This run uses the IHP SG13G2 PDK with a modified .lib file. The gates' delay, capacitance and power values were changed, so the results differ from those of the original IHP SG13G2. The other PDK files (.lef, .gds, wire RC) are unchanged.

**src/rtl/conv1d_mac_ctrl_pkg.sv**
```systemverilog
// Shared definitions for the conv1d MAC controller: data widths, kernel limits, FSM encoding.
// Data width comes from the WIDTH_DATA macro (defaults to 16 when not supplied by the build).
`ifndef WIDTH_DATA
`define WIDTH_DATA 16
`endif

package conv1d_mac_ctrl_pkg;

  localparam int DATA_W     = `WIDTH_DATA;
  localparam int PSUM_W     = 2 * DATA_W;

  // Legal KERNEL_SIZE range; a 4-bit tap counter covers the upper limit plus one.
  localparam int KERNEL_MIN = 2;
  localparam int KERNEL_MAX = 15;
  localparam int TAP_W      = 4;

  typedef enum logic [2:0] {
    IDLE  = 3'd0,
    FETCH = 3'd1,
    DRAIN = 3'd2,
    OUT   = 3'd3,
    DONE  = 3'd4
  } state_t;

endpackage

```
**src/rtl/conv1d_mac_ctrl_if.sv**
```systemverilog
// Bundle of run control, memory read, external MAC and result stream signals.
// master = the controller, slave = memories/MAC/stream consumer around it.
interface conv1d_mac_ctrl_if #(
  parameter int LEN_W = 8
);
  import conv1d_mac_ctrl_pkg::*;

  logic                     start;
  logic [LEN_W-1:0]         cfg_len;
  logic                     busy;
  logic                     done;

  logic                     rd_en;
  logic [TAP_W-1:0]         w_addr;
  logic [LEN_W-1:0]         f_addr;
  logic signed [DATA_W-1:0] w_rdata;
  logic signed [DATA_W-1:0] f_rdata;

  logic signed [DATA_W-1:0] mac_weight;
  logic signed [DATA_W-1:0] mac_feature;
  logic signed [PSUM_W-1:0] mac_psum_in;
  logic signed [PSUM_W-1:0] mac_psum_out;

  logic                     out_valid;
  logic                     out_ready;
  logic signed [PSUM_W-1:0] out_data;

  modport master (
    input  start, cfg_len, w_rdata, f_rdata, mac_psum_out, out_ready,
    output busy, done, rd_en, w_addr, f_addr,
           mac_weight, mac_feature, mac_psum_in, out_valid, out_data
  );

  modport slave (
    output start, cfg_len, w_rdata, f_rdata, mac_psum_out, out_ready,
    input  busy, done, rd_en, w_addr, f_addr,
           mac_weight, mac_feature, mac_psum_in, out_valid, out_data
  );

endinterface

```
**src/rtl/conv1d_addr_gen.sv**
```systemverilog
// Output-index / tap counters for the conv1d controller and the feature address o_idx + tap.
module conv1d_addr_gen
  import conv1d_mac_ctrl_pkg::*;
#(
  parameter int LEN_W = 8
) (
  input  logic             clk,
  input  logic             rst_n,
  input  logic             clear,
  input  logic             step,
  input  logic             advance,
  output logic [TAP_W-1:0] tap,
  output logic [LEN_W-1:0] o_idx,
  output logic [LEN_W-1:0] f_addr
);

  always_ff @(posedge clk) begin
    if (!rst_n || clear) begin
      tap   <= '0;
      o_idx <= '0;
    end else if (advance) begin
      tap   <= '0;
      o_idx <= o_idx + 1'b1;
    end else if (step) begin
      tap   <= tap + 1'b1;
    end
  end

  assign f_addr = o_idx + LEN_W'(tap);

endmodule

```
**src/rtl/conv1d_mac_ctrl.sv**
```systemverilog
// Sequencer for a 1-D convolution built around an external combinational MAC.
// Optional macro CONV1D_RELU_EN clamps negative results to zero on out_data.
module conv1d_mac_ctrl
  import conv1d_mac_ctrl_pkg::*;
#(
  parameter int KERNEL_SIZE = 3,
  parameter int LEN_W       = 8
) (
  input  logic              clk,
  input  logic              rst_n,
  conv1d_mac_ctrl_if.master bus
);

  localparam logic [TAP_W-1:0] TAP_LAST = TAP_W'(KERNEL_SIZE - 1);
  localparam logic [LEN_W-1:0] K_LEN    = LEN_W'(KERNEL_SIZE);

  function automatic logic signed [PSUM_W-1:0] shape_out(input logic signed [PSUM_W-1:0] v);
`ifdef CONV1D_RELU_EN
    shape_out = v[PSUM_W-1] ? '0 : v;
`else
    shape_out = v;
`endif
  endfunction

  state_t                   state, state_nxt;
  logic [LEN_W-1:0]         len_q;
  logic signed [PSUM_W-1:0] acc;
  logic                     acc_en_p1;
  logic [TAP_W-1:0]         tap;
  logic [LEN_W-1:0]         o_idx;
  logic [LEN_W-1:0]         f_addr_sum;

  logic                     start_ok, start_run, handshake, tap_last, last_out;
  logic                     busy, done, rd_en, out_valid;
  logic [TAP_W-1:0]         w_addr;
  logic [LEN_W-1:0]         f_addr;
  logic signed [PSUM_W-1:0] out_data;

  assign start_ok  = (state == IDLE) && bus.start;
  assign start_run = start_ok && (bus.cfg_len >= K_LEN);
  assign handshake = (state == OUT) && bus.out_ready;
  assign tap_last  = (tap == TAP_LAST);
  assign last_out  = (o_idx == len_q - K_LEN);

  conv1d_addr_gen #(
    .LEN_W (LEN_W)
  ) u_addr_gen (
    .clk     (clk),
    .rst_n   (rst_n),
    .clear   (start_run),
    .step    (state == FETCH),
    .advance (handshake),
    .tap     (tap),
    .o_idx   (o_idx),
    .f_addr  (f_addr_sum)
  );

  always_ff @(posedge clk) begin
    if (!rst_n) begin
      state <= IDLE;
      len_q <= '0;
    end else begin
      state <= state_nxt;
      if (start_run) len_q <= bus.cfg_len;
    end
  end

  // Stage p1: read data arrives one cycle after a FETCH, MAC result folds into acc.
  always_ff @(posedge clk) begin
    if (!rst_n) begin
      acc_en_p1 <= 1'b0;
      acc       <= '0;
    end else begin
      acc_en_p1 <= (state == FETCH);
      if (start_run || handshake) acc <= '0;
      else if (acc_en_p1)         acc <= bus.mac_psum_out;
    end
  end

  always_comb begin
    state_nxt = state;
    busy      = (state != IDLE);
    done      = 1'b0;
    rd_en     = 1'b0;
    w_addr    = '0;
    f_addr    = '0;
    out_valid = 1'b0;
    out_data  = '0;
    case (state)
      IDLE: begin
        if (start_ok) state_nxt = start_run ? FETCH : DONE;
      end
      FETCH: begin
        rd_en  = 1'b1;
        w_addr = tap;
        f_addr = f_addr_sum;
        if (tap_last) state_nxt = DRAIN;
      end
      DRAIN: begin
        state_nxt = OUT;
      end
      OUT: begin
        out_valid = 1'b1;
        out_data  = shape_out(acc);
        if (bus.out_ready) state_nxt = last_out ? DONE : FETCH;
      end
      DONE: begin
        done      = 1'b1;
        state_nxt = IDLE;
      end
      default: state_nxt = IDLE;
    endcase
  end

  assign bus.busy        = busy;
  assign bus.done        = done;
  assign bus.rd_en       = rd_en;
  assign bus.w_addr      = w_addr;
  assign bus.f_addr      = f_addr;
  assign bus.out_valid   = out_valid;
  assign bus.out_data    = out_data;
  assign bus.mac_weight  = acc_en_p1 ? bus.w_rdata : '0;
  assign bus.mac_feature = acc_en_p1 ? bus.f_rdata : '0;
  assign bus.mac_psum_in = acc_en_p1 ? acc : '0;

endmodule

```
**src/flat_wrapper.sv**
```systemverilog
// flat-port wrapper written by rule: the top's interface ports become plain ports
module conv1d_mac_ctrl_flat import conv1d_mac_ctrl_pkg::*;
#(
  parameter int KERNEL_SIZE = 3,
  parameter int LEN_W       = 8
)
  (clk, rst_n, bus_start, bus_cfg_len, bus_w_rdata, bus_f_rdata, bus_mac_psum_out, bus_out_ready, bus_busy, bus_done, bus_rd_en, bus_w_addr, bus_f_addr, bus_mac_weight, bus_mac_feature, bus_mac_psum_in, bus_out_valid, bus_out_data);
  conv1d_mac_ctrl_if #(.LEN_W(LEN_W)) bus_i ();
  input  logic clk;
  input  logic rst_n;
  input wire logic [$bits(bus_i.start)-1:0] bus_start;
  input wire logic [$bits(bus_i.cfg_len)-1:0] bus_cfg_len;
  input wire logic [$bits(bus_i.w_rdata)-1:0] bus_w_rdata;
  input wire logic [$bits(bus_i.f_rdata)-1:0] bus_f_rdata;
  input wire logic [$bits(bus_i.mac_psum_out)-1:0] bus_mac_psum_out;
  input wire logic [$bits(bus_i.out_ready)-1:0] bus_out_ready;
  output wire logic [$bits(bus_i.busy)-1:0] bus_busy;
  output wire logic [$bits(bus_i.done)-1:0] bus_done;
  output wire logic [$bits(bus_i.rd_en)-1:0] bus_rd_en;
  output wire logic [$bits(bus_i.w_addr)-1:0] bus_w_addr;
  output wire logic [$bits(bus_i.f_addr)-1:0] bus_f_addr;
  output wire logic [$bits(bus_i.mac_weight)-1:0] bus_mac_weight;
  output wire logic [$bits(bus_i.mac_feature)-1:0] bus_mac_feature;
  output wire logic [$bits(bus_i.mac_psum_in)-1:0] bus_mac_psum_in;
  output wire logic [$bits(bus_i.out_valid)-1:0] bus_out_valid;
  output wire logic [$bits(bus_i.out_data)-1:0] bus_out_data;
  assign bus_i.start = bus_start;
  assign bus_i.cfg_len = bus_cfg_len;
  assign bus_i.w_rdata = bus_w_rdata;
  assign bus_i.f_rdata = bus_f_rdata;
  assign bus_i.mac_psum_out = bus_mac_psum_out;
  assign bus_i.out_ready = bus_out_ready;
  assign bus_busy = bus_i.busy;
  assign bus_done = bus_i.done;
  assign bus_rd_en = bus_i.rd_en;
  assign bus_w_addr = bus_i.w_addr;
  assign bus_f_addr = bus_i.f_addr;
  assign bus_mac_weight = bus_i.mac_weight;
  assign bus_mac_feature = bus_i.mac_feature;
  assign bus_mac_psum_in = bus_i.mac_psum_in;
  assign bus_out_valid = bus_i.out_valid;
  assign bus_out_data = bus_i.out_data;
  conv1d_mac_ctrl #(.KERNEL_SIZE(KERNEL_SIZE), .LEN_W(LEN_W)) u_core (.clk(clk), .rst_n(rst_n), .bus(bus_i));
endmodule
```
**config.mk**
```make
export PLATFORM = ihp-sg13g2
export DESIGN_NAME = conv1d_mac_ctrl_flat
export DESIGN_NICKNAME = d
export VERILOG_FILES = /design/src/rtl/conv1d_mac_ctrl_pkg.sv /design/src/rtl/conv1d_mac_ctrl_if.sv /design/src/rtl/conv1d_addr_gen.sv /design/src/rtl/conv1d_mac_ctrl.sv /design/src/flat_wrapper.sv
export SDC_FILE = /design/constraint.sdc
export NUM_CORES = 1
export LEC_CHECK = 0
export BUFFER_PORTS_ARGS = -buffer_cell sg13g2_buf_2
export CAP_MARGIN = 20
export CORE_UTILIZATION = 35
export CTS_CLUSTER_SIZE = 7
export DETAILED_ROUTE_END_ITERATION = 10
export LIB_FILES = /design/modified/sg13g2_stdcell_typ_1p20V_25C.lib
export MAX_ROUTING_LAYER = Metal4
export PLACE_DENSITY = 0.74
export RECOVER_POWER = 50
export SLEW_MARGIN = 20
export SYNTH_ARGS = -nofsm -noshare
export SYNTH_HDL_FRONTEND = slang
export SYNTH_SLANG_ARGS = --single-unit
```
**constraint.sdc**
```tcl
create_clock -name clk -period 1.7 [get_ports clk]
set_clock_uncertainty 0.05 [all_clocks]
set_input_delay 0.34 -clock clk [delete_from_list [all_inputs] [get_ports clk]]
set_output_delay 0.34 -clock clk [all_outputs]
set_load 0.02 [all_outputs]
```
**ihp-sg13g2_excerpts/config.mk**
```make
# From ihp-sg13g2/config.mk (excerpt)
# The design's config.mk overrides what is set with ?=.
export DONT_USE_CELLS += \
sg13g2_lgcp_1 \
sg13g2_sighold \
sg13g2_slgcp_1 \
sg13g2_dfrbp_2
export IO_PLACER_V ?= Metal2
export IO_PLACER_H ?= Metal3
export CORE_MARGIN ?= 17.5
export PLACE_DENSITY ?= 0.65
export MIN_ROUTING_LAYER    ?= Metal2
export MAX_ROUTING_LAYER    ?= Metal5
```
**ihp-sg13g2_excerpts/tech.lef**
```lef
# From ihp-sg13g2/lef/sg13g2_tech.lef (excerpt)
LAYER Metal1
  TYPE ROUTING ;
  DIRECTION HORIZONTAL ;
  PITCH 0.42 ;
  WIDTH 0.16 ;
END Metal1
LAYER Metal2
  TYPE ROUTING ;
  DIRECTION VERTICAL ;
  PITCH 0.48 ;
  WIDTH 0.20 ;
END Metal2
LAYER Metal3
  TYPE ROUTING ;
  DIRECTION HORIZONTAL ;
  PITCH 0.42 ;
  WIDTH 0.20 ;
END Metal3
LAYER Metal4
  TYPE ROUTING ;
  DIRECTION VERTICAL ;
  PITCH 0.48 ;
  WIDTH 0.20 ;
END Metal4
LAYER Metal5
  TYPE ROUTING ;
  DIRECTION HORIZONTAL ;
  PITCH 0.42 ;
  WIDTH 0.20 ;
END Metal5
# From ihp-sg13g2/lef/sg13g2_stdcell.lef (excerpt)
SITE CoreSite
  CLASS CORE ;
  SIZE 0.48 BY 3.78 ;
END CoreSite
```
**ihp-sg13g2_excerpts/setRC.tcl**
```tcl
# From ihp-sg13g2/setRC.tcl (excerpt)
# Resistance in kohm and capacitance in pF, per um of wire. Final timing uses extracted values instead.
set_layer_rc -layer Metal2 -resistance 2.53519E-03 -capacitance 1.69121E-04
set_layer_rc -layer Metal3 -resistance 1.54329E-03 -capacitance 1.82832E-04
set_layer_rc -layer Metal4 -resistance 6.31424E-04 -capacitance 1.66454E-04
set_layer_rc -layer Metal5 -resistance 6.84051E-04 -capacitance 8.57431E-05
set_wire_rc -signal -resistance 2.07259E-03 -capacitance 1.73072E-04
set_wire_rc -clock -resistance 2.48603E-03 -capacitance 1.44812E-04
```
**ihp-sg13g2_excerpts/modified/cells.lib**
```liberty
/* Modified .lib (not the original IHP SG13G2 values) */
/* Excerpt of the modified library that the flow read. It holds, for a selection of cell families,
   the type with the most total area after synthesis of the first run. It also covers part of the
   worst setup path after synthesis of the first run. Delay tables are given for some arcs of that
   path, cut to the rows and columns near its slews and loads. Where several tables fit an arc's
   edges, the slowest sets its delay; tables that set no delay on this path are left out. Further
   tables are examples, with their first few index points only. Everything else is left out. */
/* /design/modified/sg13g2_stdcell_typ_1p20V_25C.lib (modified) */
library (sg13g2_stdcell_typ_1p20V_25C) {
  delay_model : table_lookup;
  capacitive_load_unit (1,pf);
  leakage_power_unit : "1pW";
  time_unit : "1ns";
  voltage_unit : "1V";
  input_threshold_pct_fall : 50;
  input_threshold_pct_rise : 50;
  nom_voltage : 1.2;
  output_threshold_pct_fall : 50;
  output_threshold_pct_rise : 50;
  slew_lower_threshold_pct_fall : 20;
  slew_lower_threshold_pct_rise : 20;
  slew_upper_threshold_pct_fall : 80;
  slew_upper_threshold_pct_rise : 80;
  power_lut_template (POWER_7x7ds1) {
    variable_1 : input_transition_time;
    variable_2 : total_output_net_capacitance;
  }
  lu_table_template (TIMING_DELAY_7x7ds1) {
    variable_1 : input_net_transition;
    variable_2 : total_output_net_capacitance;
  }
  power_lut_template (passive_POWER_7x1ds1) {
    variable_1 : input_transition_time;
  }
  cell (sg13g2_a21oi_1) {
    area : 9.072;
    cell_leakage_power : 165.992;
    pin (Y) {
      direction : "output";
      function : "!((A1*A2)+B1)";
    }
    pin (A1) {
      direction : "input";
      capacitance : 0.00449074;
      rise_capacitance : 0.00444902;
      fall_capacitance : 0.00453246;
    }
    pin (A2) {
      direction : "input";
      capacitance : 0.00454374;
      rise_capacitance : 0.00461277;
      fall_capacitance : 0.00447471;
    }
    pin (B1) {
      direction : "input";
      capacitance : 0.00428865;
      rise_capacitance : 0.00439371;
      fall_capacitance : 0.00418361;
    }
  }
  cell (sg13g2_a221oi_1) {
    area : 14.5152;
    pin (Y) {
      direction : "output";
      function : "!((A1*A2)+(B1*B2)+C1)";
      timing () {
        related_pin : "A2";
        timing_sense : negative_unate;
        timing_type : combinational;
        when : "(A1 * !B1 * !B2 * !C1)";
        cell_fall (TIMING_DELAY_7x7ds1) {
          index_1 ("0.0966, 0.174, 0.3294");
          index_2 ("0.001, 0.0234");
          values ( \
            "0.122867, 0.267799", \
            "0.155783, 0.314244", \
            "0.205381, 0.392319" \
          );
        }
      }
    }
    pin (A1) {
      direction : "input";
      capacitance : 0.00442016;
      rise_capacitance : 0.00438246;
      fall_capacitance : 0.00445786;
    }
    pin (A2) {
      direction : "input";
      capacitance : 0.00447368;
      rise_capacitance : 0.00454563;
      fall_capacitance : 0.00440174;
    }
    pin (B1) {
      direction : "input";
      capacitance : 0.00435755;
      rise_capacitance : 0.00434515;
      fall_capacitance : 0.00436995;
    }
    pin (B2) {
      direction : "input";
      capacitance : 0.00450068;
      rise_capacitance : 0.00459702;
      fall_capacitance : 0.00440435;
    }
    pin (C1) {
      direction : "input";
      capacitance : 0.00425529;
      rise_capacitance : 0.00437072;
      fall_capacitance : 0.00413986;
    }
  }
  cell (sg13g2_and2_1) {
    area : 9.072;
    cell_leakage_power : 136.234;
    pin (X) {
      direction : "output";
      function : "(A*B)";
      timing () {
        related_pin : "A";
        timing_sense : positive_unate;
        timing_type : combinational;
        cell_rise (TIMING_DELAY_7x7ds1) {
          index_1 ("0.0966, 0.174");
          index_2 ("0.001, 0.0234, 0.039");
          values ( \
            "0.0876536, 0.149738, 0.188566", \
            "0.106454, 0.169274, 0.208303" \
          );
        }
      }
      internal_power () {
        related_pin : "B";
        rise_power (POWER_7x7ds1) {
          index_1 ("0.0186, 0.0966, 0.174");
          index_2 ("0.001, 0.0234");
          values ( \
            "0.00874091, 0.0091911", \
            "0.00846514, 0.00886815", \
            "0.0084149, 0.00875084" \
          );
        }
      }
    }
    pin (A) {
      direction : "input";
      capacitance : 0.00274596;
      rise_capacitance : 0.00274792;
      fall_capacitance : 0.002744;
    }
    pin (B) {
      direction : "input";
      capacitance : 0.00273901;
      rise_capacitance : 0.00279666;
      fall_capacitance : 0.00268136;
    }
  }
  cell (sg13g2_buf_1) {
    area : 7.2576;
    cell_leakage_power : 166.579;
    pin (X) {
      direction : "output";
      function : "A";
      timing () {
        related_pin : "A";
        timing_sense : positive_unate;
        timing_type : combinational;
        cell_rise (TIMING_DELAY_7x7ds1) {
          index_1 ("0.0186, 0.0966, 0.174");
          index_2 ("0.001, 0.0234");
          values ( \
            "0.056659, 0.131459", \
            "0.0945907, 0.17012", \
            "0.118318, 0.194688" \
          );
        }
      }
    }
    pin (A) {
      direction : "input";
      capacitance : 0.00334982;
      rise_capacitance : 0.00339324;
      fall_capacitance : 0.00330639;
    }
  }
  cell (sg13g2_dfrbpq_1) {
    area : 48.9888;
    cell_leakage_power : 576.883;
    pin (Q) {
      direction : "output";
      function : "IQ";
      timing () {
        related_pin : "CLK";
        timing_sense : non_unate;
        timing_type : rising_edge;
        cell_rise (TIMING_DELAY_7x7ds1) {
          index_1 ("0.0186, 0.0966");
          index_2 ("0.0234, 0.039, 0.0648");
          values ( \
            "0.223772, 0.267521, 0.340109", \
            "0.262299, 0.306165, 0.378392" \
          );
        }
      }
    }
    pin (CLK) {
      direction : "input";
      capacitance : 0.0034898;
      rise_capacitance : 0.00374138;
      fall_capacitance : 0.00319628;
      internal_power () {
        rise_power (passive_POWER_7x1ds1) {
          index_1 ("0.0186, 0.0966");
          values ( \
            "0.0110468, 0.0106605" \
          );
        }
      }
    }
    pin (D) {
      direction : "input";
      capacitance : 0.00178872;
      rise_capacitance : 0.00177601;
      fall_capacitance : 0.00180145;
    }
    pin (RESET_B) {
      direction : "input";
      capacitance : 0.00640919;
      rise_capacitance : 0.0064217;
      fall_capacitance : 0.00639876;
    }
    ff (IQ,IQN) {
      clear : "RESET_B'";
      clocked_on : "CLK";
      next_state : "D";
    }
  }
  cell (sg13g2_inv_1) {
    area : 5.4432;
    cell_leakage_power : 61.1131;
    pin (Y) {
      direction : "output";
      function : "!(A)";
      timing () {
        related_pin : "A";
        timing_sense : negative_unate;
        timing_type : combinational;
        cell_rise (TIMING_DELAY_7x7ds1) {
          index_1 ("0.0186, 0.0966, 0.174");
          index_2 ("0.001, 0.0234");
          values ( \
            "0.0185082, 0.0764072", \
            "0.0358501, 0.114641", \
            "0.0445134, 0.144927" \
          );
        }
      }
    }
    pin (A) {
      direction : "input";
      capacitance : 0.0031542;
      rise_capacitance : 0.00321112;
      fall_capacitance : 0.00309728;
    }
  }
  cell (sg13g2_mux2_1) {
    area : 18.144;
    cell_leakage_power : 367.045;
    pin (X) {
      direction : "output";
      function : "(!S*A0)+(S*A1)";
      timing () {
        related_pin : "A0";
        timing_sense : positive_unate;
        timing_type : combinational;
        cell_rise (TIMING_DELAY_7x7ds1) {
          index_1 ("0.0186, 0.0966");
          index_2 ("0.001, 0.0234");
          values ( \
            "0.0979808, 0.185564", \
            "0.142025, 0.230021" \
          );
        }
      }
    }
    pin (A0) {
      direction : "input";
      capacitance : 0.00344788;
      rise_capacitance : 0.00350053;
      fall_capacitance : 0.00339522;
    }
    pin (A1) {
      direction : "input";
      capacitance : 0.00357692;
      rise_capacitance : 0.00362936;
      fall_capacitance : 0.00352448;
    }
    pin (S) {
      direction : "input";
      capacitance : 0.00626238;
      rise_capacitance : 0.00631977;
      fall_capacitance : 0.006205;
    }
  }
  cell (sg13g2_nand3_1) {
    area : 9.072;
    cell_leakage_power : 93.2877;
    pin (Y) {
      direction : "output";
      function : "!(A*B*C)";
    }
    pin (A) {
      direction : "input";
      capacitance : 0.00423326;
      rise_capacitance : 0.00428614;
      fall_capacitance : 0.00418039;
    }
    pin (B) {
      direction : "input";
      capacitance : 0.00442395;
      rise_capacitance : 0.00457892;
      fall_capacitance : 0.00426898;
    }
    pin (C) {
      direction : "input";
      capacitance : 0.00437938;
      rise_capacitance : 0.00455737;
      fall_capacitance : 0.00420139;
    }
  }
  cell (sg13g2_nand4_1) {
    area : 10.8864;
    pin (Y) {
      direction : "output";
      function : "!(A*B*C*D)";
      timing () {
        related_pin : "D";
        timing_sense : negative_unate;
        timing_type : combinational;
        cell_fall (TIMING_DELAY_7x7ds1) {
          index_1 ("0.174, 0.3294");
          index_2 ("0.001, 0.0234");
          values ( \
            "0.1265, 0.313436", \
            "0.15249, 0.354015" \
          );
        }
      }
    }
    pin (A) {
      direction : "input";
      capacitance : 0.00422041;
      rise_capacitance : 0.00426663;
      fall_capacitance : 0.00417418;
    }
    pin (B) {
      direction : "input";
      capacitance : 0.0044252;
      rise_capacitance : 0.00456726;
      fall_capacitance : 0.00428312;
    }
    pin (C) {
      direction : "input";
      capacitance : 0.00445273;
      rise_capacitance : 0.00461348;
      fall_capacitance : 0.00429199;
    }
    pin (D) {
      direction : "input";
      capacitance : 0.00440903;
      rise_capacitance : 0.00458827;
      fall_capacitance : 0.00422981;
    }
  }
  cell (sg13g2_nor2_1) {
    area : 7.2576;
    cell_leakage_power : 84.582;
    pin (Y) {
      direction : "output";
      function : "!(A+B)";
      internal_power () {
        related_pin : "B";
        rise_power (POWER_7x7ds1) {
          index_1 ("0.0186, 0.0966, 0.174");
          index_2 ("0.001, 0.0234");
          values ( \
            "0.00304878, 0.00361903", \
            "0.00293493, 0.00327331", \
            "0.00314524, 0.00324312" \
          );
        }
      }
    }
    pin (A) {
      direction : "input";
      capacitance : 0.00301027;
      rise_capacitance : 0.00298206;
      fall_capacitance : 0.00303849;
    }
    pin (B) {
      direction : "input";
      capacitance : 0.00288987;
      rise_capacitance : 0.00296284;
      fall_capacitance : 0.00281689;
    }
  }
  cell (sg13g2_nor4_1) {
    area : 10.8864;
    pin (Y) {
      direction : "output";
      function : "!(A+B+C+D)";
      timing () {
        related_pin : "B";
        timing_sense : negative_unate;
        timing_type : combinational;
        cell_rise (TIMING_DELAY_7x7ds1) {
          index_1 ("0.0186, 0.0966, 0.174");
          index_2 ("0.001, 0.0234");
          values ( \
            "0.103205, 0.351369", \
            "0.126513, 0.37582", \
            "0.142099, 0.395353" \
          );
        }
      }
    }
    pin (A) {
      direction : "input";
      capacitance : 0.00295688;
      rise_capacitance : 0.00292288;
      fall_capacitance : 0.00299088;
    }
    pin (B) {
      direction : "input";
      capacitance : 0.00297297;
      rise_capacitance : 0.00296393;
      fall_capacitance : 0.002982;
    }
    pin (C) {
      direction : "input";
      capacitance : 0.00294261;
      rise_capacitance : 0.00295631;
      fall_capacitance : 0.0029289;
    }
    pin (D) {
      direction : "input";
      capacitance : 0.00280426;
      rise_capacitance : 0.00289522;
      fall_capacitance : 0.00271332;
    }
  }
  cell (sg13g2_o21ai_1) {
    area : 9.072;
    cell_leakage_power : 164.632;
    pin (Y) {
      direction : "output";
      function : "!((A1+A2)*B1)";
      timing () {
        related_pin : "A1";
        timing_sense : negative_unate;
        timing_type : combinational;
        cell_rise (TIMING_DELAY_7x7ds1) {
          index_1 ("0.0186, 0.0966, 0.174");
          index_2 ("0.001, 0.0234");
          values ( \
            "0.0975886, 0.326495", \
            "0.139209, 0.373807", \
            "0.166271, 0.414297" \
          );
        }
      }
    }
    pin (A1) {
      direction : "input";
      capacitance : 0.00414701;
      rise_capacitance : 0.00426094;
      fall_capacitance : 0.00403307;
    }
    pin (A2) {
      direction : "input";
      capacitance : 0.00410894;
      rise_capacitance : 0.00433887;
      fall_capacitance : 0.003879;
    }
    pin (B1) {
      direction : "input";
      capacitance : 0.00394784;
      rise_capacitance : 0.00405853;
      fall_capacitance : 0.00383716;
    }
  }
  cell (sg13g2_or2_1) {
    area : 9.072;
    cell_leakage_power : 135.576;
    pin (X) {
      direction : "output";
      function : "(A+B)";
      timing () {
        related_pin : "A";
        timing_sense : positive_unate;
        timing_type : combinational;
        cell_rise (TIMING_DELAY_7x7ds1) {
          index_1 ("0.0186, 0.0966");
          index_2 ("0.001, 0.0234");
          values ( \
            "0.082859, 0.179841", \
            "0.13749, 0.235241" \
          );
        }
      }
    }
    pin (A) {
      direction : "input";
      capacitance : 0.00316;
      rise_capacitance : 0.0031479;
      fall_capacitance : 0.00317208;
    }
    pin (B) {
      direction : "input";
      capacitance : 0.00294031;
      rise_capacitance : 0.00300667;
      fall_capacitance : 0.00287395;
    }
  }
  cell (sg13g2_tiehi) {
    area : 7.2576;
    cell_leakage_power : 93.4864;
    pin (L_HI) {
      direction : "output";
      function : "1";
    }
  }
  cell (sg13g2_xnor2_1) {
    area : 14.5152;
    cell_leakage_power : 338.895;
    pin (Y) {
      direction : "output";
      function : "!(A^B)";
    }
    pin (A) {
      direction : "input";
      capacitance : 0.00787051;
      rise_capacitance : 0.00791697;
      fall_capacitance : 0.00782404;
    }
    pin (B) {
      direction : "input";
      capacitance : 0.00712363;
      rise_capacitance : 0.00715345;
      fall_capacitance : 0.00709381;
    }
  }
  cell (sg13g2_xor2_1) {
    area : 14.5152;
    pin (X) {
      direction : "output";
      function : "(A^B)";
      timing () {
        related_pin : "B";
        timing_sense : positive_unate;
        timing_type : combinational;
        when : "!A";
        cell_fall (TIMING_DELAY_7x7ds1) {
          index_1 ("0.0966, 0.174, 0.3294");
          index_2 ("0.001, 0.0234");
          values ( \
            "0.0942295, 0.146609", \
            "0.112084, 0.165781", \
            "0.137396, 0.193714" \
          );
        }
      }
    }
    pin (A) {
      direction : "input";
      capacitance : 0.00804338;
      rise_capacitance : 0.00813911;
      fall_capacitance : 0.00794763;
    }
    pin (B) {
      direction : "input";
      capacitance : 0.00718985;
      rise_capacitance : 0.00730348;
      fall_capacitance : 0.00707623;
    }
  }
}
```
Results with the modified .lib:
Word-level counts from Yosys, hierarchy flattened
Cells that the tools add are included.

Register bits after elaboration: 56. Bits of input ports: 76. Output and inout port bits: 112.

$add $sub $neg: 4. $lt $le $gt $ge: 1. Equal/unequal tests: 9. Muxes and demuxes: 15. Bitwise gates (word level): 1. Reductions and logical operators: 11.

Operators with widths (count): 32-bit two-way mux (2); 16-bit two-way mux (2); 3-bit two-way mux (5); 3-bit case mux with 4 select lines (1); 8-bit by 1-bit adder with 8-bit output, second input constant (1); 8-bit by 4-bit adder with 8-bit output (1); 8-bit equality test (1); 8-bit by 2-bit >= comparator with 1-bit output, second input constant (1); 8-bit two-way mux (1); 8-bit by 2-bit subtractor with 8-bit output, second input constant (1); 3-bit by 2-bit equality test with 1-bit output, second input constant (2); 4-bit by 1-bit adder with 4-bit output, second input constant (1); 4-bit by 2-bit equality test with 1-bit output, second input constant (1); 4-bit two-way mux (1); 2-bit by 1-bit inequality test with 1-bit output, second input constant (2); 2-bit OR reduction (2); 3-bit by 1-bit equality test with 1-bit output, second input constant (1); 3-bit equality test, second input constant (1); 1-bit logical AND (3); 3-bit zero test (1); 1-bit two-way mux (3); 3-bit AND reduction (1); 3-bit nonzero test (1); 1-bit logical OR (2); other kinds (3) (3).

Depth between registers and ports, before layout
Gate-level depths: netlist of the first run.

Word-level depth: 6. Mapped depth: 9. Mapped depth without buffers: 7.

Modules after synthesis
From an unflattened synthesis of the first run, not the netlist that was laid out.

Cell total of the unflattened synthesis: 445. Area total of the unflattened synthesis: 6433.7 um^2.

By module, submodules not included: conv1d_mac_ctrl (times used 1, cells each 363, area each 5096.6 um^2, sequential area each 2155.5 um^2); conv1d_addr_gen (times used 1, cells each 82, area each 1337.2 um^2, sequential area each 587.9 um^2).

Worst setup path after synthesis of the first run
OpenSTA, ideal clock, no wires.

Path type: register to output. From: reg u_core.u_addr_gen.o_idx[0]. To: out bus_f_addr[7]. Data arrival time: 1376 ps. Slack: -66 ps. Cell stages (with the launch flop): 8. Buffers on the path: 1. Path through: dfrbpq_1 -> and2_1 -> buf_1 -> a221oi_1 -> nor4_1 -> nand4_1 -> xor2_1 -> nor2_1.

Cells in the longest elaborated chain, start to end: 2.

Ends and longest elaborated chain: start, declared (line conv1d_addr_gen.sv:13) `output logic [LEN_W-1:0] o_idx,`; start signal, assigned (line conv1d_addr_gen.sv:23) `o_idx <= o_idx + 1'b1;`; 8-bit by 4-bit adder with 8-bit output (line conv1d_addr_gen.sv:29) `assign f_addr = o_idx + LEN_W'(tap);`; 8-bit two-way mux (line conv1d_mac_ctrl.sv:89) `case (state)`; end, declared (line flat_wrapper.sv:21) `output wire logic [$bits(bus_i.f_addr)-1:0] bus_f_addr;`.

Every way passes these cells.

Final worst setup path of the first run
From: reg u_core.u_addr_gen.o_idx[1]. To: out bus_f_addr[3].

The elaborated chain is that of the path after synthesis.

The excerpt's cells in the synthesized netlist of the first run
Instances and area: dfrbpq_1 (count 56, area 2743.4 um^2); and2_1 (count 107, area 970.7 um^2); nor2_1 (count 58, area 420.9 um^2); a21oi_1 (count 44, area 399.2 um^2); xnor2_1 (count 14, area 203.2 um^2); xor2_1 (count 14, area 203.2 um^2); buf_1 (count 22, area 159.7 um^2); nand3_1 (count 15, area 136.1 um^2); a221oi_1 (count 5, area 72.6 um^2); or2_1 (count 8, area 72.6 um^2); nor4_1 (count 4, area 43.5 um^2); inv_1 (count 7, area 38.1 um^2); mux2_1 (count 2, area 36.3 um^2); nand4_1 (count 3, area 32.7 um^2); o21ai_1 (count 3, area 27.2 um^2); tiehi (count 1, area 7.3 um^2); other types (19) (count 89, area 957.9 um^2); total (count 452, area 6524.5 um^2).

Worst setup path after synthesis of the first run, arc by arc
OpenSTA, ideal clock, no wires.

Path type: register to output. Launch clock arrival: 0.0000 ns.

Arc by arc: dfrbpq_1 (arc CLK -> Q, edge in and out rise -> rise, input slew 0.0000 ns, fanout 7, load 0.0316 pF, cell delay 0.2377 ns); and2_1 (arc A -> X, edge in and out rise -> rise, input slew 0.1375 ns, fanout 1, load 0.0034 pF, cell delay 0.1043 ns); buf_1 (arc A -> X, edge in and out rise -> rise, input slew 0.0285 ns, fanout 4, load 0.0213 pF, cell delay 0.1292 ns); a221oi_1 (arc A2 -> Y, edge in and out rise -> fall, input slew 0.1086 ns, fanout 1, load 0.0030 pF, cell delay 0.1410 ns); nor4_1 (arc B -> Y, edge in and out fall -> rise, input slew 0.1063 ns, fanout 4, load 0.0167 pF, cell delay 0.3036 ns); nand4_1 (arc D -> Y, edge in and out rise -> fall, input slew 0.3131 ns, fanout 1, load 0.0071 pF, cell delay 0.2040 ns); xor2_1 (arc B -> X, edge in and out fall -> fall, input slew 0.1322 ns, fanout 1, load 0.0028 pF, cell delay 0.1068 ns); nor2_1 (arc B -> Y, edge in and out fall -> rise, input slew 0.0485 ns, fanout 1, load 0.0200 pF, cell delay 0.1494 ns).

Data arrival time: 1.3758 ns. Required time: 1.3100 ns. Slack: -0.0658 ns.

Results with the modified .lib:
==> flow_summary_export.csv, run 1 <==
group,metric,value,unit
run_status,status,"complete, but fails checks",
run_status,failed_checks,"setup timing",
global_routing,gr-usage-all-layers,0.108,
power,p_int,2.36,mW
sta,fin_crit_sh,1.21,
sta,timing.fmax,485,MHz
clock_tree,clockBufferDepth,2,
hold_path,min_path_type,"in2reg",
route,wl,17900,um
route,vias,3798,
setup_path,cp-start-kind,"register",
floorplan,ioPinCount,188,
sta,setup_viol,56,
cells_and_area,fin_util,0.520,
route,routedWlPerCell,23.8,um
floorplan,core_region_area,0.0180,mm^2
clock_tree,cts_max_level,3,
clock_tree,cts.sinks,56,
power,leakage,913,nW
synthesis,postSynthAreaPerCell,14.4,um^2
route,ant_nets,0,
global_routing,grt_overflow,0,
clock_tree,clkTransAtPathRegs,0.07,ns
cells_and_area,syn_to_final_growth,43.3,%
power,peakVddDrop,3.46,mV
setup_path,crit_type,"reg2out",
clock_tree,cts_root_buf,"buf_4",
clock_tree,insertion_delay,0.30,ns
synthesis,ys_seq_elements,56,
cells_and_area,antenna-diode-count,0,
cells_and_area,drive_gt1_frac,0.308,
sta,whs,0.197,ns
synthesis,syn_area,0.00652,mm^2
setup_path,cp.required,1.31,ns
placement,dp_hpwl,15100,um
power,p_switching,609,uW
sta,fin_ws,-0.363,ns
power,p_clk_frac,0.205,
sta,tightest_slew,0.291,ns
clock_tree,cts_buffers,9,
sta,rsz0062_at_grt,"yes",
sta,min_period,2.06,ns
clock_tree,cts_tree,"done",
route,drtIter0Drc,175,
route,viasPerCell,5.04,
floorplan,die_h,172,um
floorplan,start_util,0.363,
job,max-cap-violations,0,
power,power_density,317,mW/mm^2
placement,place.gp.congestion,0.669,
synthesis,ys_seq_area_frac,0.420,
setup_path,cp-end-kind,"output pin",
floorplan,row_count,35,
floorplan,chipWidth,172,um
floorplan,die-area,0.0294,mm^2
placement,io_buffer_count,187,
global_routing,grt_pass1_vias,3926,
cells_and_area,fillers,1076,
synthesis,synth_cells,452,
sta,hold_viol_final,0,
global_routing,grt_first_pass_wirelength,26400,um
clock_tree,hold_buffers,0,
synthesis,ys_warn_count,1,
route,drtPass1Iterations,4,
floorplan,tap-cell-count,0,
synthesis,synth_top_flop_cell,"dfrbpq_1",
setup_path,cp_max_fo,3,
cells_and_area,layout.nets,831,
route,route.detailed.drc,0,
power,sequentialPowerShare,0.625,
global_routing,grt_max_degree,9,
sta,drv_fanout,0,
sta,slew_headroom,0.884,
power,combPwrFrac,0.171,
sta,drv_slew,0,
setup_path,arrival,1.67,ns
power,p_sw_frac,0.205,
synthesis,ys_types,35,
global_routing,antenna_found_initial,0,
==> synthesized netlist by cell type (2+ instances only) <==
| cell | count | area share |
|---|---|---|
| a21o_1 | 4 | 0.0078 |
| a21oi_1 | 44 | 0.061 |
| a221oi_1 | 5 | 0.011 |
| a22oi_1 | 2 | 0.0033 |
| and2_1 | 107 | 0.15 |
| and3_1 | 2 | 0.0039 |
| and4_1 | 2 | 0.0044 |
| buf_1 | 22 | 0.024 |
| buf_2 | 5 | 0.0070 |
| buf_4 | 5 | 0.011 |
| buf_8 | 4 | 0.014 |
| dfrbpq_1 | 56 | 0.42 |
| inv_1 | 7 | 0.0058 |
| mux2_1 | 2 | 0.0056 |
| nand2_1 | 13 | 0.014 |
| nand2b_1 | 4 | 0.0056 |
| nand3_1 | 15 | 0.021 |
| nand4_1 | 3 | 0.0050 |
| nor2_1 | 58 | 0.065 |
| nor2b_1 | 37 | 0.051 |
| nor3_1 | 2 | 0.0028 |
| nor4_1 | 4 | 0.0067 |
| o21ai_1 | 3 | 0.0042 |
| or2_1 | 8 | 0.011 |
| or3_1 | 2 | 0.0039 |
| xnor2_1 | 14 | 0.031 |
| xor2_1 | 14 | 0.031 |
==> layout by cell type (no fill, tap or decap), drive strengths merged, types with 4 or more instances in the layout <==
cell type and instances:
a21o 5, or2 8, nand3 15, inv 7
xor2 14, a221oi 5, and2 107, a21oi 44
nor4 5, nand2 14, nor2b 37, nand2b 4
nor2 58, xnor2 14, dfrbpq 56, buf 281
tiehi 56
==> critical path, cell delays in order, from the launching register on <==
cell	delay [ns]
dfrbpq_2	0.21
or2_1	0.20
buf_1	0.11
a21o_1	0.21
a21o_1	0.21
o21ai_1	0.12
xnor2_1	0.11
nor2_1	0.07
buf_2	0.12
==> power groups by stage <==
stage	clock network, mW	logic, mW	registers (mW)
2_1_floorplan	0	0.290	1.88
4_1_cts	0.625	0.504	1.85
3_3_place_gp	0	0.477	1.89
3_5_place_dp	0	0.491	1.89
5_1_grt	0.675	0.551	1.85
6_report	0.608	0.506	1.85
==> layout make-up <==
| class | instances | area (um^2) | share of cell area |
|---|---|---|---|
| Sequential cell | 56 | 2760 | 0.295 |
| Timing Repair Buffer | 273 | 2610 | 0.280 |
| Inverter | 7 | 39.9 | 0.00427 |
| Tie cell | 56 | 406 | 0.0435 |
| Multi-Input combinational cell | 352 | 3400 | 0.364 |
| Clock buffer | 9 | 131 | 0.0140 |
==> per-stage QoR <==
stage                     total power, mW  setup slack (ns)  cells  setup TNS [ns]  instance area (um^2)
after floorplan                      2.17            0.0285    507               0                  6930
after global placement               2.36            0.0193    723               0                  8840
after detailed placement             2.38           -0.0489    725          -0.325                  8850
after CTS                            2.98            -0.319    748           -1.80                  9140
after global routing                 3.08            -0.525    753          -17.16                  9350
final                                2.97            -0.363    753           -3.58                  9350
==> per-layer routing <==
layer   wire length, um  vias up  global-route usage  share of wire
Metal4              365        0            0.000619          0.020
Metal5                0        -                   -              0
Metal2             8840     1677               0.188           0.49
Metal1                -     2054                   -              -
Metal3             8730       67               0.130           0.49
==> flip-flops by register name, summed over array words and instances, names as in the netlist <==
register and flops:
u_core.state 3, u_core.acc 32, u_core.u_addr_gen.o_idx 8, u_core.u_addr_gen.tap 4, u_core.len_q 8, u_core.acc_en_p1 1
==> worst paths after layout <==
path	startpoint	to	slack, ns	cells past startpoint
setup / recovery	u_core.u_addr_gen.o_idx[1]	bus_f_addr[3]	-0.36	8
hold / removal	rst_n	u_core.len_q[1]	0.20	2
setup reg to reg	u_core.u_addr_gen.o_idx[1]	u_core.state[2]	-0.03	8
hold reg to reg	u_core.len_q[7]	u_core.len_q[7]	0.32	2
==> kinds of logic (layout without fill, tap and decap cells) <==
group / count (synthesis) / count (layout) / synth area share
buf+inv: 43 / 289 / 0.0628
simple gates: 262 / 262 / 0.355
mux: 3 / 3 / 0.00862
other cells: 1 / 56 / 0.00111
compound gates: 59 / 59 / 0.0898
xor+xnor: 28 / 28 / 0.0623
flops: 56 / 56 / 0.420
==> repair_timing <==
item                                    in CTS  in global routing
endpoints found under the setup margin      68                 55
pin swaps                                   20                 15
gates resized for setup                     21                 35
setup buffers                               15                  6
No activity file was read; power rests on OpenSTA's default activity.
==> run 2, diff against run 1 <==
--- a/config.mk
+++ b/config.mk
@@ -5,14 +5,15 @@
 export SDC_FILE = /design/constraint.sdc
 export NUM_CORES = 1
 export LEC_CHECK = 0
+export ABC_AREA = 1
 export BUFFER_PORTS_ARGS = -buffer_cell sg13g2_buf_2
-export CAP_MARGIN = 20
+export CAP_MARGIN = 40
 export CORE_UTILIZATION = 35
 export CTS_CLUSTER_SIZE = 7
 export DETAILED_ROUTE_END_ITERATION = 10
 export LIB_FILES = /design/modified/sg13g2_stdcell_typ_1p20V_25C.lib
 export MAX_ROUTING_LAYER = Metal4
-export PLACE_DENSITY = 0.74
+export PLACE_DENSITY = 0.65
 export RECOVER_POWER = 50
 export SLEW_MARGIN = 20
 export SYNTH_ARGS = -nofsm -noshare
Results with the modified .lib:
==> run 2 against run 1 <==
The run still ends with setup timing unresolved. Wire length decreased by 4.7%. Worst setup slack better by 0.19 ns. Via count fell by 0.61%. Hold slack worse by 0.034 ns. Critical path type unchanged. Largest cell class unchanged. Highest routed layer unchanged.
==> flow_summary_export.csv, run 2 <==
group,metric,value,unit
run_status,status,"complete, but fails checks",
run_status,failed_checks,"setup timing",
floorplan,start_util,0.359,
sta,rsz0062_at_grt,"yes",
synthesis,postSynthAreaPerCell,12.7,um^2
cells_and_area,antenna-diode-count,0,
route,wl,17100,um
global_routing,gr-usage-all-layers,0.108,
floorplan,die-area,0.0289,mm^2
power,leakage,890,nW
global_routing,grt_pass1_vias,3808,
floorplan,tap-cell-count,0,
route,vias,3775,
floorplan,die_h,170,um
floorplan,row_count,35,
sta,setup_viol,28,
synthesis,synth_cells,503,
cells_and_area,largest_reg_flops,32,
clock_tree,cts_root_buf,"buf_4",
setup_path,cp.required,1.31,ns
hold_path,min_from,"rst_n",
route,drtIter0Drc,162,
sta,fin_crit_sh,1.10,
synthesis,ys_types,28,
sta,drv_fanout,0,
cells_and_area,regArea,0.00275,mm^2
cells_and_area,top_regs,"u_core.acc x32, u_core.len_q x8, u_core.u_addr_gen.o_idx x8",
global_routing,grt_max_degree,9,
route,viasPerCell,4.75,
synthesis,ys_seq_area_frac,0.430,
sta,drv_slew,0,
setup_path,crit_start,"u_core.u_addr_gen.o_idx[2]",
setup_path,crit_type,"reg2out",
cells_and_area,regMostFlops,"u_core.acc",
job,max-cap-violations,0,
cells_and_area,fin_cells,795,
cells_and_area,multi_input_comb_area,0.00312,mm^2
setup_path,cp_max_fo,5,
clock_tree,clockBufferDepth,2,
sta,timing.fmax,533,MHz
floorplan,chipWidth,170,um
sta,tightest_slew,0.226,ns
clock_tree,cts_tree,"done",
setup_path,cp-end-kind,"output pin",
synthesis,ys_seq_elements,56,
cells_and_area,fillers,1133,
placement,dp_hpwl,14400,um
synthesis,ys_top_cells_by_area,"dfrbpq_1 43%, nor2_1 22%, nor3_1 5.7%",
route,route.detailed.drc,0,
global_routing,antenna_found_initial,0,
clock_tree,clkTransAtPathRegs,0.06,ns
cells_and_area,drive_gt1_frac,0.282,
sta,hold_viol_final,0,
synthesis,yosysMostFrequentCell,"nor2_1",
cells_and_area,syn_to_final_growth,42.0,%
route,routedWlPerCell,21.5,um
placement,io_buffer_count,187,
synthesis,synth_top_flop_cell,"dfrbpq_1",
synthesis,yosys.area.top_type,"dfrbpq_1",
floorplan,ioPinCount,188,
synthesis,synthTopCellsByCount,"195 x nor2_1, 58 x inv_1, 56 x dfrbpq_1",
synthesis,syn_area,0.00638,mm^2
cells_and_area,final_cell_mix,"188 x nor2_1, 165 x buf_2, 76 x buf_1",
cells_and_area,layout.nets,873,
setup_path,arrival,1.49,ns
synthesis,ys_warn_count,1,
sta,slew_headroom,0.910,
sta,fin_ws,-0.176,ns
power,peakVddDrop,4.87,mV
clock_tree,cts_max_level,3,
power,total_power,4.35,mW
route,ant_nets,0,
clock_tree,hold_buffers,0,
sta,min_period,1.88,ns
placement,place_inst,763,
cells_and_area,mostFrequentLayoutCell,"nor2_1",
placement,place.gp.congestion,0.690,
setup_path,r2r-start,"u_core.state[1]",
global_routing,grt_first_pass_wirelength,25700,um
cells_and_area,fin_util,0.510,
setup_path,cp-start-kind,"register",
sta,fin_tns_setup,-1.63,ns
floorplan,core_region_area,0.0178,mm^2
clock_tree,cts.sinks,56,
power,power_density,480,mW/mm^2
hold_path,min_path_type,"in2reg",
route,drtPass1Iterations,4,
clock_tree,insertion_delay,0.30,ns
global_routing,grt_overflow,0,
synthesis,synth_top_area_frac,0.430,
clock_tree,cts_buffers,9,
[run 2: changes by cell type in the layout (fill, tap and decap cells not counted), sizes merged, moves of 8 or more]
cell and delta:
a21oi -10, and2 -71, buf -22, inv +56, nand3 -13, nor2 +141, nor2b -26, nor3 +42
or2 -8, xor2 -10
[run 2: worst max-delay path, stage by stage, from the launching register on]
cell and delay, ns:
dfrbpq_1 0.26, xor2_1 0.13, nor2b_2 0.13, nor2_2 0.04, nor2b_2 0.07, nor2_2 0.05, nor3_2 0.11, and2_2 0.14
nor2_2 0.04, nor3_2 0.09, buf_2 0.13
[run 2: layout make-up]
class                      instances  area share
timing repair buffer             250       0.252
sequential                        56       0.304
tie                               56      0.0448
clock buffer                       9      0.0144
inverter                          63      0.0404
multi-input combinational        361       0.344
[run 2: stage by stage]
step	instance area [um^2]	hold WS (ns)	setup slack [ns]
global placement	8690	0.257	0.103
finish	9060	0.163	-0.176
CTS	9170	0.148	-0.172
global route	9060	0.137	-0.325
floorplan	6780	0.241	0.172
detailed placement	8690	0.259	0.0202
[run 2: logic make-up (layout without fill, tap and decap cells)]
group                  after synthesis  count (layout)  synth area share
AO/OA/AOI/OAI                       36              36            0.0520
XOR/XNOR                            13              13            0.0296
buffers and inverters               85             322            0.0901
flip-flops                          56              56             0.430
other                                1              56           0.00114
AND/OR/NAND/NOR                    312             312             0.397
[run 2: worst paths after layout]
check / depth (start not counted) / slack, ns / end
worst max-delay path: 10 / -0.18 / bus_f_addr[7]
worst min-delay path: 3 / 0.16 / u_core.state[2]
worst max register to register: 12 / -0.06 / u_core.acc[13]
worst min register to register: 2 / 0.28 / u_core.u_addr_gen.o_idx[5]
[run 2: where the power goes]
part	switching (mW)	internal, mW	total, mW
sequential	0.0854	2.02	2.10
clock	0.326	0.284	0.610
combinational	0.880	0.757	1.64
[run 2: what timing repair did]
action / CTS / global route
resized for setup: 25 / 21
setup buffers: 24 / 6
setup endpoints to repair: 29 / 62
pin swaps: 6 / 9
[run 2: layer usage]
layer,vias to the layer above,global-route usage,routed length [um]
Metal1,2107,-,-
Metal2,1626,0.181,8410
Metal3,42,0.135,8580
Metal4,0,0,100
Metal5,-,-,0
==> run 3, diff against run 2 <==
--- a/config.mk
+++ b/config.mk
@@ -15,6 +15,7 @@
 export MAX_ROUTING_LAYER = Metal4
 export PLACE_DENSITY = 0.65
 export RECOVER_POWER = 50
+export SKIP_LAST_GASP = 1
 export SLEW_MARGIN = 20
 export SYNTH_ARGS = -nofsm -noshare
 export SYNTH_HDL_FRONTEND = slang
Results with the modified .lib:
==> run 3 against run 2 <==
The run still ends with setup timing unresolved. Hold slack hardly changed. Via count is 0.24% higher. Sequential share of layout area hardly changed. Wire length is 0.12% lower. Non-clock buffer count stayed put. Die area stayed put. Global-route usage stayed put. Maximum frequency is 0.44% lower. Worst setup slack worse by 0.0083 ns. Core utilization hardly changed. Critical path depth stayed put. Critical endpoint unchanged. Highest routed layer unchanged.
==> flow_summary_export.csv, run 3 (synthesis gave the netlist of run 2 again) <==
group,metric,value,unit
sta,slew_headroom,0.910,
route,routedWlPerCell,21.5,um
setup_path,crit_type,"reg2out",
setup_path,critPathSlowestCell,"dfrbpq_1",
clock_tree,cts_root_buf,"buf_4",
floorplan,chipWidth,170,um
clock_tree,hold_buffers,0,
global_routing,antenna_found_initial,0,
cells_and_area,final_cell_mix,"188 x nor2_1, 164 x buf_2, 77 x buf_1",
cells_and_area,mostFrequentLayoutCell,"nor2_1",
job,max-cap-violations,0,
placement,io_buffer_count,187,
cells_and_area,regMostFlops,"u_core.acc",
sta,tightest_slew,0.226,ns
sta,rsz0062_at_grt,"yes",
sta,setup_viol,27,
floorplan,row_count,35,
setup_path,cp_max_fo,5,
power,power_density,480,mW/mm^2
floorplan,core_region_area,0.0178,mm^2
cells_and_area,top_regs,"u_core.acc x32, u_core.len_q x8, u_core.u_addr_gen.o_idx x8",
power,total_power,4.35,mW
clock_tree,cts_max_level,3,
cells_and_area,antenna-diode-count,0,
setup_path,worst_path_largest_cell_delay,0.26,ns
cells_and_area,drive_gt1_frac,0.281,
setup_path,cp-end-kind,"output pin",
cells_and_area,syn_to_final_growth,42.0,%
clock_tree,insertion_delay,0.30,ns
cells_and_area,layout.nets,873,
sta,drv_slew,0,
floorplan,tap-cell-count,0,
placement,dp_hpwl,14400,um
global_routing,gr-usage-all-layers,0.108,
sta,drv_fanout,0,
setup_path,reg2reg_depth,12,
floorplan,ioPinCount,188,
route,route.detailed.drc,0,
route,drtIter0Drc,167,
sta,min_period,1.88,ns
hold_path,min_from,"rst_n",
clock_tree,cts_tree,"done",
setup_path,r2r-start,"u_core.state[1]",
route,viasPerCell,4.76,
cells_and_area,fillers,1133,
clock_tree,cts_buffers,9,
floorplan,die_h,170,um
hold_path,hold_depth,3,
sta,timing.fmax,531,MHz
setup_path,cp.required,1.31,ns
power,leakage,890,nW
sta,fin_crit_sh,1.11,
setup_path,critPathMostFrequentCell,"nor2_2",
global_routing,grt_pass1_vias,3808,
floorplan,start_util,0.359,
setup_path,crit_start,"u_core.u_addr_gen.o_idx[2]",
route,wl,17100,um
cells_and_area,largest_reg_flops,32,
clock_tree,cts.sinks,56,
power,peakVddDrop,4.87,mV
setup_path,arrival,1.49,ns
sta,hold_viol_final,0,
route,drtPass1Iterations,4,
floorplan,die-area,0.0289,mm^2
route,ant_nets,0,
clock_tree,clkTransAtPathRegs,0.06,ns
clock_tree,clockBufferDepth,2,
run_status,status,"complete, but fails checks",
route,vias,3784,
sta,whs,0.162,ns
global_routing,grt_max_degree,9,
hold_path,min_path_type,"in2reg",
global_routing,grt_first_pass_wirelength,25700,um
sta,fin_ws,-0.185,ns
run_status,failed_checks,"setup timing",
global_routing,grt_overflow,0,
setup_path,cp_cell_sequence,"xor2_1 > nor2b_2 > nor2_2 > nor2b_2 > nor2_2 > nor3_2 > and2_2 > nor2_2 > nor3_2 > buf_2",
placement,place.gp.congestion,0.690,
setup_path,cp-start-kind,"register",
run 3: timing repair:
| action | in CTS | in global routing |
|---|---|---|
| setup buffers | 24 | 6 |
| endpoints found under the hold margin | 0 | 0 |
| setup endpoints to repair | 29 | 62 |
| gates resized for setup | 24 | 21 |
| pin swaps | 5 | 9 |
run 3: worst paths after layout:
check                                                   to  slack [ns]
worst max-delay path                         bus_f_addr[7]       -0.18
worst min-delay path                       u_core.state[2]        0.16
worst max register to register              u_core.acc[13]       -0.05
worst min register to register  u_core.u_addr_gen.o_idx[5]        0.28
run 3: metrics by stage:
stage	setup slack [ns]	utilization	std cells	TNS (ns)	instance area [um^2]
finish	-0.185	0.510	795	-1.50	9060
global route	-0.324	0.510	795	-8.80	9060
CTS	-0.172	0.516	796	-0.601	9170
detailed placement	0.0202	0.489	763	0	8690
global placement	0.103	0.489	763	0	8690
floorplan	0.172	-	558	0	6780
run 3: report_power, final:
| group | total (mW) | internal [mW] | switching [mW] |
|---|---|---|---|
| combinational | 1.63 | 0.755 | 0.879 |
| sequential | 2.10 | 2.02 | 0.0854 |
| clock | 0.611 | 0.284 | 0.327 |
| total | 4.35 | 3.06 | 1.29 |
run 3: layer usage:
| layer | part of all wire | GRT usage | vias up | routed length, um |
|---|---|---|---|---|
| Metal1 | - | - | 2108 | - |
| Metal5 | 0 | - | - | 0 |
| Metal3 | 0.50 | 0.135 | 46 | 8590 |
| Metal2 | 0.49 | 0.181 | 1630 | 8340 |
| Metal4 | 0.0085 | 0 | 0 | 145 |
run 3: worst max-delay path: cells and delay by family (launching register included):
kind                   cells  cell delay (ns)
buffers and inverters      1             0.13
AND/OR/NAND/NOR            8             0.67
XOR/XNOR                   1             0.13
flip-flops                 1             0.26
run 3: final cells by class:
| cell class | count | area [um^2] | share of cell area |
|---|---|---|---|
| clock buffer | 9 | 131 | 0.0144 |
| inverter | 63 | 367 | 0.0404 |
| multi-input combinational | 361 | 3120 | 0.344 |
| sequential | 56 | 2750 | 0.304 |
| tie | 56 | 406 | 0.0449 |
| timing repair buffer | 250 | 2280 | 0.252 |
